==> src/rtl/display_refresh_ctrl.sv <==
// -----------------------------------------------------------------------------
// display_refresh_ctrl
// Two-digit seven-segment refresh controller. A prescaler divides clk down to
// a refresh step. A 5-bit refresh counter walks both digit slots, and count[4]
// selects digit0. The anodes are driven active-low in the middle of each slot,
// with GUARD blanking steps at either end of the slot. A one-entry pending
// buffer takes new display values. A new value becomes the displayed char only
// when the counter wraps, so a frame never shows a half-updated value.
// -----------------------------------------------------------------------------
module display_refresh_ctrl #(
    parameter int unsigned DIV   = 16,  // clk cycles per refresh step (2..65535)
    parameter int unsigned GUARD = 2    // blanking steps at each slot end (0..7)
) (
    input  logic       clk,
    input  logic       resetn,
    input  logic [7:0] in_char,
    input  logic       in_valid,
    output logic       in_ready,
    output logic [7:0] char,
    output logic [4:0] count,
    output logic       an0,
    output logic       an1,
    output logic       frame_tick
);

    localparam logic [15:0] PRESC_LAST = 16'(DIV - 1);

    // A slot position lights its digit only between the two guard bands.
    // Signed arithmetic keeps the upper bound meaningful for any GUARD: with
    // GUARD >= 8 the window is empty and the display stays blank.
    function automatic logic slot_active(input logic [3:0] pos);
        int p;
        p = int'(pos);
        return (p >= int'(GUARD)) && (p <= 15 - int'(GUARD));
    endfunction

    logic [15:0] presc_q, presc_d;
    logic [4:0]  count_q, count_d;
    logic        an0_q, an0_d;
    logic        an1_q, an1_d;
    logic        tick_q, tick_d;
    logic [7:0]  char_q, char_d;
    logic [7:0]  pend_data_q, pend_data_d;
    logic        pend_valid_q, pend_valid_d;

    logic        step;
    logic        wrap;
    logic        accept;

    // Refresh timing: prescaler, counter step, wrap detect and next anode state.
    always_comb begin
        // NOTE: every signal this block drives gets a default value first.
        // Without the default, a path that skips an assignment would infer a latch.
        step    = 1'b0;
        wrap    = 1'b0;
        presc_d = presc_q + 16'd1;
        count_d = count_q;
        if (presc_q == PRESC_LAST) begin
            step    = 1'b1;
            presc_d = '0;
            count_d = count_q + 5'd1;
            wrap    = (count_q == 5'd31);
        end
        // The anodes are decoded from the next count, so once registered they
        // change on the same edge as the count value they belong to.
        an0_d  = ~(count_d[4] & slot_active(count_d[3:0]));
        an1_d  = ~(~count_d[4] & slot_active(count_d[3:0]));
        tick_d = wrap;
    end

    // Pending buffer and displayed value: accept when empty, publish on wrap.
    always_comb begin
        accept       = in_valid & ~pend_valid_q;
        char_d       = char_q;
        pend_data_d  = pend_data_q;
        pend_valid_d = pend_valid_q;
        if (wrap && pend_valid_q) begin
            char_d       = pend_data_q;
            pend_valid_d = 1'b0;
        end
        // An accept can only happen while the buffer was empty. On a wrap in
        // that same cycle there is nothing to publish, so the new value waits
        // for the next wrap.
        if (accept) begin
            pend_data_d  = in_char;
            pend_valid_d = 1'b1;
        end
    end

    // State registers, asynchronously cleared to the blank/idle state.
    always_ff @(posedge clk or negedge resetn) begin
        // NOTE: sequential state uses non-blocking assignments. All flops then
        // sample their _d values together and no update order is implied.
        if (!resetn) begin
            presc_q      <= '0;
            count_q      <= '0;
            an0_q        <= 1'b1;
            an1_q        <= 1'b1;
            tick_q       <= 1'b0;
            char_q       <= 8'h00;
            pend_data_q  <= 8'h00;
            pend_valid_q <= 1'b0;
        end else begin
            presc_q      <= presc_d;
            count_q      <= count_d;
            an0_q        <= an0_d;
            an1_q        <= an1_d;
            tick_q       <= tick_d;
            char_q       <= char_d;
            pend_data_q  <= pend_data_d;
            pend_valid_q <= pend_valid_d;
        end
    end

    // in_ready is the only output with a combinational term. It depends on
    // local state and not on the in_* inputs. It reads 1 while in reset.
    assign in_ready   = ~pend_valid_q;
    assign char       = char_q;
    assign count      = count_q;
    assign an0        = an0_q;
    assign an1        = an1_q;
    assign frame_tick = tick_q;

endmodule

==> config.mk <==
export PLATFORM = asap7
export DESIGN_NAME = display_refresh_ctrl
export DESIGN_NICKNAME = d
export VERILOG_FILES = /design/src/rtl/display_refresh_ctrl.sv
export SDC_FILE = /design/constraint.sdc
export NUM_CORES = 1
export LEC_CHECK = 0
export ABC_AREA = 1
export BUFFER_PORTS_ARGS = -buffer_cell BUFx2_ASAP7_75t_R
export CORE_MARGIN = 1
export CORE_UTILIZATION = 63
export CORNER = WC
export DETAILED_ROUTE_END_ITERATION = 8
export PLACE_DENSITY = 0.89
export SLEW_MARGIN = 15
export SYNTH_ARGS = -nofsm -noshare
export SYNTH_HDL_FRONTEND = slang
export SYNTH_SLANG_ARGS = --single-unit
export TNS_END_PERCENT = 100
==> constraint.sdc <==
# times in ps, capacitances in fF
create_clock -name clk -period 840 [get_ports clk]
set_input_delay 84 -clock clk [delete_from_list [all_inputs] [get_ports clk]]
set_output_delay 84 -clock clk [all_outputs]
set_load 5 [all_outputs]
## Yosys cells after proc, flatten, opt, wreduce, memory -nomap -nowiden

Index checks and enable logic that the tools add are counted.

| word-level totals | value |
|---|---|
| output and inout port bits | 17 |
| bits of input ports | 11 |
| register bits after elaboration | 41 |
| logic and storage cells | 29 |

| cells by class | value |
|---|---|
| muxes and demuxes | 5 |
| bitwise operators | 7 |
| reduce and logical (&&, ||, !) cells | 3 |
| $add $sub $neg | 2 |
| $lt $le $gt $ge | 2 |
| equal/unequal tests | 2 |

Operators with widths:

| cell | count |
|---|---|
| $add 16x1->16 const B | 1 |
| $eq 16x4->1 const B | 1 |
| $mux 16 | 1 |
| $add 5x1->5 const B | 1 |
| $eq 5x5->1 const B | 1 |
| $mux 5 | 1 |
| $ge 4x2->1 const B | 1 |
| $le 4x4->1 const B | 1 |
| $not 1->1 | 4 |
| $and 1x1->1 | 3 |
| $mux 1 | 3 |
| $logic_and 1x1->1 | 2 |
| $reduce_bool 2->1 | 1 |

## Depth between registers and ports, before layout

Gate-level depths: netlist (run 1).

| depth | value |
|---|---|
| depth after elaboration | 6 |
| mapped depth | 10 |
| mapped depth without buffers | 9 |

## Worst setup path before layout (run 1)

No wires, ideal clock.

| timing | value |
|---|---|
| path kind | register to register |
| start point | register presc_q[11] |
| end point | register pend_valid_q |
| setup slack | 391.5 ps |
| path buffers | 2 |
| setup time | 34.3 ps |
| cell stages (with the launch flop) | 10 |
| data arrival time | 414.2 ps |
| cell sequence | DFFASRHQNx1 NAND2x2 NOR2x2 NAND2x2 NOR2x2 AND3x1 BUFx6f NAND2x2 BUFx12f OA21x2 |

| between the ends | value |
|---|---|
| cells in the longest elaborated chain, start to end | 4 |

RTL lines:

| item | RTL line | text |
|---|---|---|
| start, declared | 37 | `logic [15:0] presc_q, presc_d;` |
| start signal, assigned | 104 | `presc_q <= presc_d;` |
| $eq 16x4->1 | 58 | `if (presc_q == PRESC_LAST) begin` |
| $mux 1 | 58 |  |
| via tick_d | 41 | `logic tick_q, tick_d;` |
| $logic_and 1x1->1 | 77 | `if (wrap && pend_valid_q) begin` |
| $reduce_bool 2->1 (no line) | n/a |  |
| end signal, assigned | 111 | `pend_valid_q <= pend_valid_d;` |
| end, declared | 44 | `logic pend_valid_q, pend_valid_d;` |

The timed path passes the listed nets, and every way through them passes these cells.
A chain may end at the register's enable or synchronous reset.

## Worst setup path after layout (run 1)

| timing | value |
|---|---|
| start point | register presc_q[12] |
| end point | register char_q[2] (netlist: char[2]) |

| between the ends | value |
|---|---|
| cells in the longest elaborated chain, start to end | 3 |

RTL lines:

| item | RTL line | text |
|---|---|---|
| $eq 16x4->1 | 58 |  |
| $mux 1 | 58 |  |
| $logic_and 1x1->1 | 77 |  |
| end signal, assigned | 109 | `char_q <= char_d;` |
| end, declared | 42 | `logic [7:0] char_q, char_d;` |

Every way passes these cells.

==> metrics.md, run 1 <==
| Metric | Value |
|---|---|
| Status | `complete, no violations` |
| Clock slew at reported path FFs | `66 ps` |
| # rows | `25` |
| Cts bufs inserted | `5` |
| Diode count | `0` |
| Critical path type | `reg2reg` |
| Initial drt markers | `13` |
| YS warnings | `1` |
| Final critical-path share of the clock period | `56.6%` |
| Max-Cap Viols | `0` |
| Mapped Cells | `208` |
| Grt total ovfl | `0` |
| Bufs on Longest Clock Path | `2` |
| DR pass1 iterations | `2` |
| R2r endpoint | `char[2]$_DFFE_PN0P_` |
| R2R Setup Slk | `365 ps` |
| Final Net Count | `291` |
| Worst hold path class | `in2async` |
| Clk root buf | `BUFx2` |
| FMAX | `2.10 GHz` |
| M4 routed WL | `32 um` |
| Share of cells above drive strength 1 | `25.6%` |
| DR WL M3 | `242 um` |
| M2 WL | `157 um` |
| R2R depth | `8` |
| Postcts setup bufs | `0` |
| Largest net degree at the start of global routing | `31` |
| Power Density | `1580 nW/um^2` |
| Crit Reg-Reg Startpoint | `presc_q[12]$_DFF_PN0_` |
| Worst slew margin | `35.6%` |
| Post-Synthesis Cell Area | `31.6 um^2` |
| Worst hold margin | `14.8 ps` |
| Register bit total from synthesis | `41` |
| I/O Buffers | `27` |
| Data required time of the worst path | `888 ps` |
| H-Tree Depth | `2` |
| CTS Hold Bufs | `1` |
| Post-synthesis sequential area ratio | `49.2%` |
| Worst-Margin Slew | `206 ps` |
| IO Pins | `28` |
| Starting density of the core | `66.7%` |
| Post-Route WL | `457 um` |
| Mean post-synth cell area | `0.152 um^2` |
| Routability cong. | `0.522` |
| Final Skew | `11.4 ps` |
| Period minus WS final | `475 ps` |
| Slew Viols, Final | `0` |
| Die H | `9.08 um` |
| Non-Filler Instances | `331` |
| CP Launch Type | `register` |
| Post-DP Area | `36.3 um^2` |
| Core Area | `47.4 um^2` |
| Post-CTS sizing | `0` |
| Later-pin clock latency in the skew report | `83 ps` |
| Setup TNS | `0 ps` |
| CP Max Fanout | `17` |
| Overall via count from detail_route | `1,864` |
| Peak VDD IR | `0.558 mV` |
| Clock sinks | `41` |
| Mean routed wirelength per cell | `1.38 um` |
| Cell taking the most area after synthesis | `DFFASRHQNx1` |
| Vias per cell | `5.63` |
| Final hold violations | `0` |
| Critical Path AT | `523 ps` |
| First-pass GRT wire length | `792 um` |
| CTS tree | `done` |
| Layout fillers | `217` |
| DIE WIDTH | `9.08 um` |
| # DRC | `0` |
| Die footprint | `82.5 um^2` |
| RSZ-0062 raised after global routing | `no` |
| Vias in the first global route | `1,867` |
| Yosys top cell area share | `49.2%` |
| Synth area leaders | `DFFASRHQNx1 49%, NAND2x1 7.8%, OAI21x1 7.8%` |
| Crit. End Element | `register` |
| Post-Place Cells | `322` |
| Final setup fails | `0` |
| Post-route ant nets | `0` |
| Count of cell types in the netlist | `23` |
| HPWL after DPL | `368 um` |
| Util after Layout | `78.1%` |
| Post-layout instance area | `37.0 um^2` |
| Syn-to-layout area delta | `17.1%` |
| Gr usage total | `7.67%` |
| Lkg Pwr | `402 nW` |
==> metrics by stage <==
step | worst slack, ps | total power, mW
after floorplan | 392 | 0.0353
after global placement | 385 | 0.0370
after detailed placement | 373 | 0.0372
after CTS | 365 | 0.0586
after global routing | 346 | 0.0603
final | 365 | 0.0584
==> flip-flops by register name, indices dropped and copies added, names as in the netlist <==
name          count
pend_data_q       8
an0               1
presc_q          16
count             5
frame_tick        1
pend_valid_q      1
an1               1
char              8
==> layout make-up <==
class                   instances  area (um^2)  share of cell area [%]
clock buffers                   5        0.365                   0.985
flip-flops and latches         41         15.5                    42.0
tie cells                      41         1.79                    4.85
repair buffers                 29         2.11                    5.72
inverters                      31         1.39                    3.74
well taps                      50         1.46                    3.94
clock inverters                 3        0.262                   0.709
multi-input cells             131         14.1                    38.0
==> routing by layer <==
layer  global-route usage, %  share of wire (%)
M2                      15.2                 34
M7                         0                  0
M4                      1.81                7.0
M5                      3.63                5.5
M3                      16.7                 53
M6                         0                  0
==> cells in the mapped netlist, drive strengths merged <==
library cell  count
DFFASRHQN        41
NAND2            36
NOR2             32
INV              31
OAI21            21
XOR2             12
AO21             11
AND2              6
AND3              4
BUF               4
AOI21             2
NAND3             2
OR3               2
OA21              1
OR4               1
TIEHI             1
XNOR2             1
==> worst max-delay path by stage <==
stage | start | end | slack [ps] | cells after the start
global route | presc_q[11]$_DFF_PN0_ | char[4]$_DFFE_PN0P_ | 346 | 8
CTS | presc_q[11]$_DFF_PN0_ | char[4]$_DFFE_PN0P_ | 365 | 8
finish | presc_q[12]$_DFF_PN0_ | char[2]$_DFFE_PN0P_ | 365 | 8
floorplan | presc_q[11]$_DFF_PN0_ | pend_valid_q$_DFFE_PN0P_ | 392 | 9
global placement | presc_q[11]$_DFF_PN0_ | char[2]$_DFFE_PN0P_ | 385 | 8
detailed placement | presc_q[11]$_DFF_PN0_ | char[4]$_DFFE_PN0P_ | 373 | 8
==> power by group <==
part           leakage, nW  internal [mW]  switching (mW)
clock                 8.96        0.00642          0.0156
combinational          308        0.00190         0.00280
sequential            85.5         0.0301         0.00113
total                  402         0.0384          0.0196
==> placed cells by master (no fill, tap or decap) <==
master,n
AO21x1,11
NAND2x2,8
AND3x1,4
OA21x2,1
DFFASRHQNx1,41
NAND2x1,28
INVx5,1
XOR2x2,12
NOR2x1,27
OR4x1,1
AND2x2,5
NAND3x1,2
INVx2,2
AND2x4,1
INVx3,1
XNOR2x2,1
TIEHIx1,41
INVx4,1
INVx1,29
AOI21x1,2
BUFx2,34
OR3x1,2
OAI21x1,21
NOR2x2,5
==> cells by family (layout without fill, tap and decap cells) <==
kind of cell | count (synthesis) | after routing | share of synthesized area [%]
AO/OA/AOI/OAI | 35 | 35 | 11.9
XOR/XNOR | 13 | 13 | 6.60
buffers and inverters | 35 | 68 | 6.14
flip-flops | 41 | 41 | 49.2
other | 1 | 41 | 0.138
AND/OR/NAND/NOR | 83 | 83 | 26.1
==> critical path, stage by stage (launching register included) <==
cell and delay [ps]:
DFFASRHQNx1 132, NAND2x2 42, NOR2x2 26, NAND2x2 30, NOR2x2 33, AND3x1 43
NAND2x2 76, NAND2x1 34, OAI21x1 17
No activity file was read; power rests on OpenSTA's default activity.
==> run 2, diff against run 1 <==
- ABC_AREA: 1 -> 0
- CORE_UTILIZATION: 63 -> 52
- PLACE_DENSITY: 0.89 -> 0.8
- clock period: 840 -> 395 ps (I/O delays scaled with it)
==> metrics.md, run 2 <==
| Metric | Value |
|---|---|
| Status | `finished, violations left` |
| Failing checks | `setup timing` |
| Mean post-synth cell area | `0.165 um^2` |
| FF/Latch Area | `15.5 um^2` |
| Post-Synthesis Cell Area | `27.3 um^2` |
| HPWL after DPL | `353 um` |
| Overall Power | `0.113 mW` |
| Vias in the first global route | `1,805` |
| Worst hold margin | `9.17 ps` |
| Mapped Cells | `165` |
| Commonest cells after routing, fill and taps aside | `70 x BUFx2, 41 x DFFASRHQNx1, 41 x TIEHIx1` |
| Final setup fails | `17` |
| Setup TNS | `-198 ps` |
| Peak VDD IR | `1.15 mV` |
| Routability cong. | `0.527` |
| Synth top cells by count | `41 x DFFASRHQNx1, 26 x INVx1, 15 x OR4x1` |
| Power Density | `3070 nW/um^2` |
| I/O Buffers | `27` |
| Clock sinks | `41` |
| Die H | `9.24 um` |
| Overall via count from detail_route | `1,903` |
| Register bit total from synthesis | `41` |
| Crit Reg-Reg Startpoint | `presc_q[3]$_DFF_PN0_` |
| Later-pin clock latency in the skew report | `78 ps` |
| Mean routed wirelength per cell | `1.46 um` |
| CP Max Fanout | `4` |
| CP Launch Type | `register` |
| Count of cell types in the netlist | `21` |
| DR pass1 iterations | `4` |
| Period minus WS final | `422 ps` |
| Diode count | `0` |
| DIE WIDTH | `9.24 um` |
| Clk root buf | `BUFx2` |
| Core Area | `50.4 um^2` |
| Critical Path AT | `474 ps` |
| FMAX | `2.37 GHz` |
| RSZ-0062 raised after global routing | `yes` |
| IO Pins | `28` |
| Syn-to-layout area delta | `35.3%` |
| Gr usage total | `7.24%` |
| Max reg flops | `16` |
| Final critical-path share of the clock period | `107%` |
| First-pass GRT wire length | `805 um` |
| # rows | `26` |
| Int Power | `0.0778 mW` |
| Ys flop type | `DFFASRHQNx1` |
| # DRC | `0` |
| Cts bufs inserted | `5` |
| Switching power | `0.0350 mW` |
| Final Skew | `8.23 ps` |
| Post-Route WL | `485 um` |
| Yosys top cell area share | `57.0%` |
| R2R depth | `4` |
| Most frequent cell after synthesis | `DFFASRHQNx1` |
| Final hold violations | `0` |
| Data required time of the worst path | `448 ps` |
| Worst slew margin | `58.0%` |
| YS warnings | `1` |
| H-Tree Depth | `2` |
| Vias per cell | `5.71` |
| Synth area leaders | `DFFASRHQNx1 57%, OR4x1 5.6%, XOR2x2 5.3%` |
| Slew Viols, Final | `0` |
| Die footprint | `85.4 um^2` |
| Critical path type | `reg2reg` |
| Combinational Power Share | `7.0%` |
| Clock slew at reported path FFs | `57 ps` |
| Largest net degree at the start of global routing | `22` |
| Switch share | `30.9%` |
| Grt total ovfl | `0` |
| R2R Setup Slk | `-27 ps` |
| R2r endpoint | `presc_q[15]$_DFF_PN0_` |
| Commonest non-fill, non-tap cell in the layout | `BUFx2` |
| Starting density of the core | `54.0%` |
| Sequential share of power | `49.5%` |
| Bufs on Longest Clock Path | `2` |
| Setup slack after layout | `-26.7 ps` |
| Register bank with the most flops | `presc_q` |
| Clock power share | `43.5%` |
| Post-synthesis sequential area ratio | `57.0%` |
| Final Net Count | `292` |
| Crit. End Element | `register` |
| Worst-Margin Slew | `135 ps` |
| Initial drt markers | `24` |
| Lkg Pwr | `423 nW` |
| Worst hold path class | `in2async` |
| Multi-input gate area in the final layout | `10.7 um^2` |
| Cell taking the most area after synthesis | `DFFASRHQNx1` |
| Pre-CTS WS | `-26.7 ps` |
| CTS tree | `done` |
| Layout fillers | `246` |
| Share of cells above drive strength 1 | `40.9%` |
| Asr flop ratio synth | `100%` |
| Max-Cap Viols | `0` |
| Post-route ant nets | `0` |
-- run 2: metrics by stage --
stage,cell area (um^2),instances,util [%]
detailed placement,34.2,305,67.8
global placement,34.2,305,67.8
CTS,36.6,330,72.5
finish,36.9,333,73.1
floorplan,29.2,205,-
global route,36.9,333,73.1
-- run 2: layout make-up --
| cell class | count | area share, % |
|---|---|---|
| inverter | 26 | 3.09 |
| timing repair buffer | 73 | 15.1 |
| sequential | 41 | 42.2 |
| multi-input combinational | 93 | 29.0 |
| clock buffer | 6 | 1.54 |
| tie | 41 | 4.87 |
| clock inverter | 1 | 0.198 |
| tap | 52 | 4.11 |
-- run 2: repair_timing --
item,CTS,global route
endpoints found under the setup margin,16,21
hold buffers,11,2
hold endpoints to repair,30,2
cloned,2,0
pin swaps,5,4
resized for setup,8,3
setup buffers,5,1
-- run 2: worst max path at each step --
stage,startpoint,endpoint,slack [ps],cells past startpoint
global placement,presc_q[2]$_DFF_PN0_,presc_q[15]$_DFF_PN0_,-20,4
CTS,presc_q[3]$_DFF_PN0_,presc_q[15]$_DFF_PN0_,-30,4
detailed placement,presc_q[2]$_DFF_PN0_,presc_q[15]$_DFF_PN0_,-27,4
floorplan,presc_q[1]$_DFF_PN0_,presc_q[15]$_DFF_PN0_,-49,4
global route,presc_q[3]$_DFF_PN0_,presc_q[15]$_DFF_PN0_,-35,4
finish,presc_q[3]$_DFF_PN0_,presc_q[15]$_DFF_PN0_,-27,4
-- run 2: per-layer routing --
metal | GRT usage [%] | share of wire, % | wire length (um)
M6 | 0 | 0 | 0
M7 | 0 | 0 | 0
M5 | 1.79 | 2.3 | 11
M3 | 15.9 | 55 | 269
M2 | 15.4 | 34 | 167
M4 | 1.85 | 7.6 | 37
-- run 2: critical path, cell delays in order (launching register included) --
cell,delay [ps]
DFFASRHQNx1,103
OR5x1,91
OR5x1,91
OR4x1,61
XOR2x2,51
-- run 2: power by group through the flow --
stage | Combinational (mW) | Clock (mW) | Sequential, mW
3_5_place_dp | 0.00603 | 0 | 0.0580
5_1_grt | 0.00858 | 0.0517 | 0.0560
6_report | 0.00796 | 0.0492 | 0.0560
2_1_floorplan | 0.00274 | 0 | 0.0580
4_1_cts | 0.00752 | 0.0499 | 0.0560
3_3_place_gp | 0.00600 | 0 | 0.0580
-- run 2: cells by family after synthesis --
family | after synthesis | synth area share (%)
flops | 41 | 57.0
buf+inv | 31 | 5.51
xor+xnor | 15 | 8.83
compound gates | 24 | 9.68
simple gates | 53 | 18.8
other cells | 1 | 0.161
